**config.mk**
```make
export PLATFORM = asap7
export DESIGN_NAME = lfsr_seq_ctrl
export DESIGN_NICKNAME = d
export VERILOG_FILES = /design/src/rtl/lfsr_seq_ctrl.sv
export SDC_FILE = /design/constraint.sdc
export NUM_CORES = 1
export LEC_CHECK = 0
export ABC_CLOCK_PERIOD_IN_PS = 420
export BUFFER_PORTS_ARGS = -buffer_cell BUFx2_ASAP7_75t_R
export CORE_MARGIN = 0.5
export CORE_UTILIZATION = 50
export CORNER = TC
export DETAILED_ROUTE_END_ITERATION = 8
export PLACE_DENSITY = 0.7
export SLEW_MARGIN = 30
export SYNTH_ARGS = -nofsm -noshare
export SYNTH_HDL_FRONTEND = slang
export SYNTH_SLANG_ARGS = --single-unit
```
**constraint.sdc**
```tcl
# times in ps, capacitances in fF
create_clock -name clk -period 420 [get_ports clk]
set_clock_uncertainty 20 [all_clocks]
set_input_delay 21 -clock clk [delete_from_list [all_inputs] [get_ports clk]]
set_output_delay 21 -clock clk [all_outputs]
set_load 2 [all_outputs]
```
**src/rtl/lfsr_seq_ctrl.sv**
```systemverilog
`timescale 1ns/1ps
`default_nettype none
// ============================================================================
// Module      : lfsr_seq_ctrl
// Description : Sequencer for a Fibonacci LFSR. Loads a seed through the
//               LFSR's rst/seed pins, runs one full period, measures it,
//               flags lockup/timeout and buffers LFSR values into a
//               one-entry valid/ready register with drop counting.
// Revision    : 1.0 - initial release
// ============================================================================
module lfsr_seq_ctrl #(
  parameter int                WIDTH        = 5,
  parameter logic [WIDTH-1:0]  DEFAULT_SEED = {{(WIDTH-1){1'b0}}, 1'b1},
  parameter int                MAX_PERIOD   = 31,
  parameter int                CNT_W        = 8
) (
  input  logic             clk,
  input  logic             rst,
  input  logic             start,
  input  logic             stop,
  input  logic [WIDTH-1:0] seed_in,
  output logic             lfsr_rst,
  output logic [WIDTH-1:0] lfsr_seed,
  input  logic [WIDTH-1:0] lfsr_data,
  output logic             rnd_valid,
  input  logic             rnd_ready,
  output logic [WIDTH-1:0] rnd_data,
  output logic             busy,
  output logic [CNT_W-1:0] period,
  output logic             period_valid,
  output logic             zero_seed,
  output logic             err,
  output logic [CNT_W-1:0] drop_cnt
);

  localparam logic [CNT_W-1:0] MAX_CNT  = CNT_W'(MAX_PERIOD);
  localparam logic [CNT_W-1:0] DROP_SAT = {CNT_W{1'b1}};

  typedef enum logic [1:0] {
    IDLE = 2'd0,
    LOAD = 2'd1,
    RUN  = 2'd2
  } state_t;

  state_t           state;
  logic [CNT_W-1:0] cnt;

  // lfsr_seed doubles as the captured seed; it only changes on an accepted start.
  logic start_ok;
  logic run_stop;
  logic run_lock;
  logic run_match;
  logic run_tout;
  logic run_load;
  logic accept;

  // Decode the RUN-cycle outcome in priority order: stop, lockup, match, timeout, load.
  always_comb begin
    start_ok  = 1'b0;
    run_stop  = 1'b0;
    run_lock  = 1'b0;
    run_match = 1'b0;
    run_tout  = 1'b0;
    run_load  = 1'b0;
    accept    = rnd_valid & rnd_ready;
    if (state == IDLE) begin
      start_ok = start;
    end
    if (state == RUN) begin
      if (stop) begin
        run_stop = 1'b1;
      end else if (lfsr_data == '0) begin
        run_lock = 1'b1;
      end else if ((cnt != '0) && (lfsr_data == lfsr_seed)) begin
        run_match = 1'b1;
      end else if (cnt == MAX_CNT) begin
        run_tout = 1'b1;
      end else begin
        run_load = 1'b1;
      end
    end
  end

  // Sequencer FSM with registered control and status outputs.
  always_ff @(posedge clk) begin
    if (rst) begin
      state        <= IDLE;
      cnt          <= '0;
      lfsr_rst     <= 1'b0;
      lfsr_seed    <= DEFAULT_SEED;
      busy         <= 1'b0;
      period       <= '0;
      period_valid <= 1'b0;
      zero_seed    <= 1'b0;
      err          <= 1'b0;
    end else begin
      case (state)
        IDLE: begin
          if (start_ok) begin
            lfsr_seed    <= (seed_in == '0) ? DEFAULT_SEED : seed_in;
            zero_seed    <= (seed_in == '0);
            period_valid <= 1'b0;
            err          <= 1'b0;
            cnt          <= '0;
            lfsr_rst     <= 1'b1;
            busy         <= 1'b1;
            state        <= LOAD;
          end
        end
        LOAD: begin
          // The LFSR captures lfsr_seed on the edge that ends this cycle.
          lfsr_rst <= 1'b0;
          state    <= RUN;
        end
        RUN: begin
          cnt <= cnt + 1'b1;
          if (run_stop) begin
            busy  <= 1'b0;
            state <= IDLE;
          end else if (run_lock || run_tout) begin
            err   <= 1'b1;
            busy  <= 1'b0;
            state <= IDLE;
          end else if (run_match) begin
            period       <= cnt;
            period_valid <= 1'b1;
            busy         <= 1'b0;
            state        <= IDLE;
          end
        end
        default: begin
          lfsr_rst <= 1'b0;
          busy     <= 1'b0;
          state    <= IDLE;
        end
      endcase
    end
  end

  // One-entry output buffer: load on plain RUN cycles, count drops when full.
  always_ff @(posedge clk) begin
    if (rst) begin
      rnd_valid <= 1'b0;
      rnd_data  <= '0;
      drop_cnt  <= '0;
    end else begin
      if (start_ok) begin
        drop_cnt <= '0;
      end
      if (run_load) begin
        if (!rnd_valid || accept) begin
          rnd_data  <= lfsr_data;
          rnd_valid <= 1'b1;
        end else if (drop_cnt != DROP_SAT) begin
          drop_cnt <= drop_cnt + 1'b1;
        end
      end else if (accept) begin
        rnd_valid <= 1'b0;
      end
    end
  end

endmodule
`default_nettype wire
```
Word-level counts from Yosys, hierarchy flattened
Cells that the tools add are included.
Word-level totals
  register bits: 42
  input bits: 15
  output and inout bits: 32
  word-level logic and storage cells: 100
Operators by class
  reductions and logical operators: 20
  equal/unequal tests: 12
  bitwise gates (word level): 5
  muxes and demuxes: 49
  add/subtract/negate cells: 2
Operator list (count)
  8-bit 2-to-1 mux: 5
  1-bit 2-to-1 mux: 33
  8-bit by 1-bit adder with 8-bit output (second input constant): 2
  8-bit one-hot mux with 2 select lines: 1
  2-bit AND reduction: 6
  5-bit logical NOT: 2
  8-bit by 5-bit == test with 1-bit output (second input constant): 1
  2-bit 2-to-1 mux: 4
  2-bit != test (second input constant): 4
  8-bit != test (second input constant): 1
  4-bit AND reduction: 2
  8-bit nonzero test: 1
  1-bit one-hot mux with 2 select lines: 3
  2-bit one-hot mux with 3 select lines: 1
  5-bit == test: 1
  5-bit 2-to-1 mux: 1
  5-bit AND reduction: 1
  2-bit by 1-bit != test with 1-bit output (second input constant): 2
  4-bit by 3-bit != test with 1-bit output (second input constant): 1
  1-bit inverter: 4
  2-bit nonzero test: 2
  1-bit one-hot mux with 3 select lines: 1
  3-bit AND reduction: 1
  2-bit by 1-bit == test with 1-bit output (second input constant): 1
  other kinds (6): 7

Logic depth before layout (Yosys ltp)
  depth after elaboration: 10
  mapped depth: 7
  depth with buffers taken out: 5

Worst setup path after synthesis
OpenSTA, ideal clock, no wires.
  path type: flip-flop to flip-flop
  from: reg cnt[0]
  to: reg rnd_data[0]
  stages on the path, launching flop included: 8
  setup time: 20.1 ps
  data arrival time: 272.1 ps
  required time: 379.9 ps
  buffers on the path: 2
  clock period less this slack: 312.2 ps
  slack: 107.8 ps
  cell sequence: DFFHQNx1 > OR5x1 > BUFx3 > OR2x2 > OA211x2 > BUFx6f > NAND2x1 > OA211x2
On the way
  cells in the longest elaborated chain, start to end: 7
  elaborated cells between the ends (all ways): 9
  those cells by class: eq/ne: 1; mux: 5; reduce/logical: 3
RTL lines
  start, declared: RTL line 46  | logic [CNT_W-1:0] cnt;
  start signal, assigned: RTL line 116  | cnt <= cnt + 1'b1;
  8-bit by 5-bit == test with 1-bit output / 8-bit nonzero test (equally long branches): RTL line 76, 74
  1-bit 2-to-1 mux / 1-bit logical AND (equally long branches): RTL line 76, 74
  1-bit 2-to-1 mux (*): RTL line 74  | end else if ((cnt != '0) && (lfsr_data == lfsr_seed)) begin
  1-bit 2-to-1 mux (*): RTL line 72  | end else if (lfsr_data == '0) begin
  1-bit 2-to-1 mux (*): RTL line 70  | if (stop) begin
  1-bit 2-to-1 mux (*): RTL line 69  | if (state == RUN) begin
  2-bit AND reduction (no line) (*)
  end signal, assigned: RTL line 152  | rnd_data <= lfsr_data;
  end, declared: RTL line 27  | output logic [WIDTH-1:0] rnd_data,
Every way passes the cells marked *; elsewhere a longest branch is shown, timed or not.
A chain may end at the register's enable or synchronous reset.

Worst setup path after layout
  from: reg cnt[0]
  to: reg rnd_data[3]
Same word-level chain as after synthesis.

==> flow_summary.json <==
{
  "status": "completed",
  "final_antenna_net_count": 0,
  "cp_cell_sequence": "OR5x1 -> OR2x2 -> OA211x2 -> NAND2x1 -> OA211x2",
  "grt_max_degree": 31,
  "postSynthAreaPerCell_sq_um": 0.123,
  "required_ps": 441,
  "ys.flop_type": "DFFHQNx1",
  "peakVddDrop_mv": 1.16,
  "period_minus_slack_ps": 332,
  "h-tree-depth": 2,
  "grt_pass1_wl_um": 910,
  "drtIter0Drc": 44,
  "setup_viol": 0,
  "fin_crit_sh_pct": 79.2,
  "worstMarginPinSlew_ps": 174,
  "path_buf_inv": 0,
  "synth-seq-area-share_pct": 39.8,
  "viasPerCell": 6.30,
  "slew_violations": 0,
  "cts-root-buf": "BUFx2",
  "multi_input_area_sq_um": 15.0,
  "power_density_nw_per_um2": 5620,
  "via_count": 2313,
  "wirelength_um": 541,
  "seqCellArea_sq_um": 12.2,
  "slew_headroom_pct": 45.7,
  "maxCapViolCount": 0,
  "start_util_pct": 52.3,
  "hold_viol_final": 0,
  "crit_start": "cnt[0]",
  "cp_num_cells": 5,
  "nFillCells": 345,
  "fmax_mhz": 3010,
  "dp_hpwl_um": 390,
  "worst_path_max_delay_cell": "DFFHQNx1",
  "rr_startpoint": "cnt[0]",
  "wl_per_cell_um": 1.47,
  "synth_seq_cells": 42,
  "worstHoldStart": "start",
  "die_h_um": 8.84,
  "synth_warnings": 1,
  "gp_congestion": 0.561,
  "ctsLongestPathBuffers": 2,
  "slowest_delay_ps": 77,
  "clock_latency_ps": 53,
  "end_kind": "flip-flop",
  "layout-drive-gt1-share_pct": 45.0,
  "worst-setup-path-type": "reg2reg",
  "endpoint": "rnd_data[3]",
  "overflow": 0,
  "power.total_w": 0.000206,
  "track_usage_pct": 9.02,
  "yosys.cell_types.count": 31,
  "die_w_um": 8.84,
  "r2r_cells": 5,
  "row_count": 28,
  "min_path_type": "in2reg",
  "diodes": 0,
  "cts_tree": "built",
  "die_area_sq_um": 78.2,
  "dr.pass1.iters": 4,
  "postSynthCellCount": 249,
  "synthArstFlopShare_pct": 0,
  "drt_drc_violations_left": 0,
  "power.leakage_nw": 34.8,
  "clock-sinks": 42,
  "r2r_slack_ps": 88,
  "grt_pass1_vias": 2165,
  "io_buffers": 46,
  "synth_area_sq_um": 30.7,
  "synth.net_count": 264,
  "postCtsSetupRepairBufs": 0,
  "worstReg2RegEnd": "rnd_data[3]",
  "rsz0062_at_grt": "no",
  "cp_top_family": "simple AND/OR/NAND/NOR gates",
  "core_area_sq_um": 58.8,
  "crit_top_cell": "OA211x2",
  "clkSlewWorstSetupHoldPaths_ps": 36,
  "pin_count": 47,
  "syn2layout_area_growth_pct": 19.3,
  "nets": 326,
  "cp-start-kind": "flip-flop",
  "setup_tns_ps": 0,
  "crit_fanout": 9,
  "numCtsBuffers": 5,
  "arrival_ps": 353
}
==> tightest hold or removal path: stages <==
cell and delay (ps):
BUFx2 19, AO21x1 20, AO22x1 19, AND2x2 18
==> area by class of cell <==
cell class	instances	share of cell area (%)
Tap cell	56	4.45
Timing Repair Buffer	68	13.6
Inverter	52	6.20
Multi-Input combinational cell	142	41.0
Sequential cell	42	33.4
Clock buffer	7	1.39
==> per-layer routing <==
metal | share of wire, % | up-vias | routed length [um] | GRT usage [%]
M1 | - | 953 | - | -
M2 | 41 | 1202 | 222 | 21.2
M3 | 46 | 128 | 248 | 17.2
M4 | 9.1 | 30 | 49 | 2.62
M5 | 3.7 | 0 | 20 | 2.90
M6 | 0 | 0 | 0 | 0
M7 | 0 | - | 0 | 0
==> synthesized netlist by cell type, types with 2 or more instances <==
library cell | count | share of area [%]
NOR2x1 | 11 | 3.1
OA211x2 | 26 | 9.9
DFFHQNx1 | 42 | 40
AND5x1 | 2 | 0.76
BUFx6f | 3 | 1.4
XNOR2x1 | 4 | 2.3
OA21x2 | 12 | 4.0
AOI211x1 | 2 | 1.1
OAI21x1 | 2 | 0.76
AND4x1 | 2 | 0.66
NAND2x1 | 9 | 2.6
BUFx2 | 9 | 2.1
OR4x1 | 3 | 1.0
XNOR2x2 | 2 | 1.0
AO21x1 | 12 | 3.4
OR3x1 | 11 | 3.1
OA22x2 | 2 | 0.95
INVx1 | 52 | 7.4
AND2x2 | 7 | 2.0
OR5x1 | 7 | 2.7
OR2x2 | 13 | 3.7
AND3x1 | 7 | 2.0
==> state kept, by name, summed over array words and instances (netlist names), 2 cells and up <==
| signal | flops |
|---|---|
| cnt | 8 |
| rnd_data | 5 |
| lfsr_seed | 5 |
| drop_cnt | 8 |
| period | 8 |
| state | 2 |
==> kinds of logic after synthesis <==
kind of cell	Yosys count	synth area share, %
simple gates	75	23.1
xor+xnor	6	3.32
compound gates	61	22.5
flops	42	39.8
buf+inv	65	11.2
==> power breakdown <==
part           switching [W]  internal [W]
Clock              0.0000352     0.0000169
Sequential        0.00000235      0.000121
Combinational      0.0000148     0.0000155
==> cell usage in the layout, fill, tap and decap left out, types with 3 or more instances in the layout <==
master    count
BUFx2        74
INVx1        52
DFFHQNx1     42
OA211x2      26
OR2x2        13
OA21x2       12
AO21x1       12
OR3x1        11
NOR2x1       11
NAND2x1       9
AND3x1        7
OR5x1         7
AND2x2        7
XNOR2x1       4
OR4x1         3
==> per-stage QoR <==
stage,cell area (sq um),utilization [%],hold WS [ps],std cells,worst slack [ps]
after floorplan,30.7,-,19.8,249,108
after global placement,34.6,58.9,40.8,339,96.8
after detailed placement,34.6,58.9,40.2,339,91.2
after CTS,36.7,62.4,3.90,367,89.4
after global routing,36.7,62.4,3.01,367,77.3
final,36.7,62.4,5.02,367,87.5
==> how the worst min path moves through the flow <==
stage	slack (ps)	depth (start not counted)	to
floorplan	20	2	rnd_valid
global placement	41	3	rnd_valid
detailed placement	40	3	rnd_valid
CTS	4	4	busy
global route	3	4	busy
finish	5	4	busy
==> timing repair <==
item / in CTS / in global routing
gates resized for setup: 0 / 0
endpoints found under the hold margin: 20 / 0
hold buffers: 21 / 0
Power figures use the tool's default switching activity.
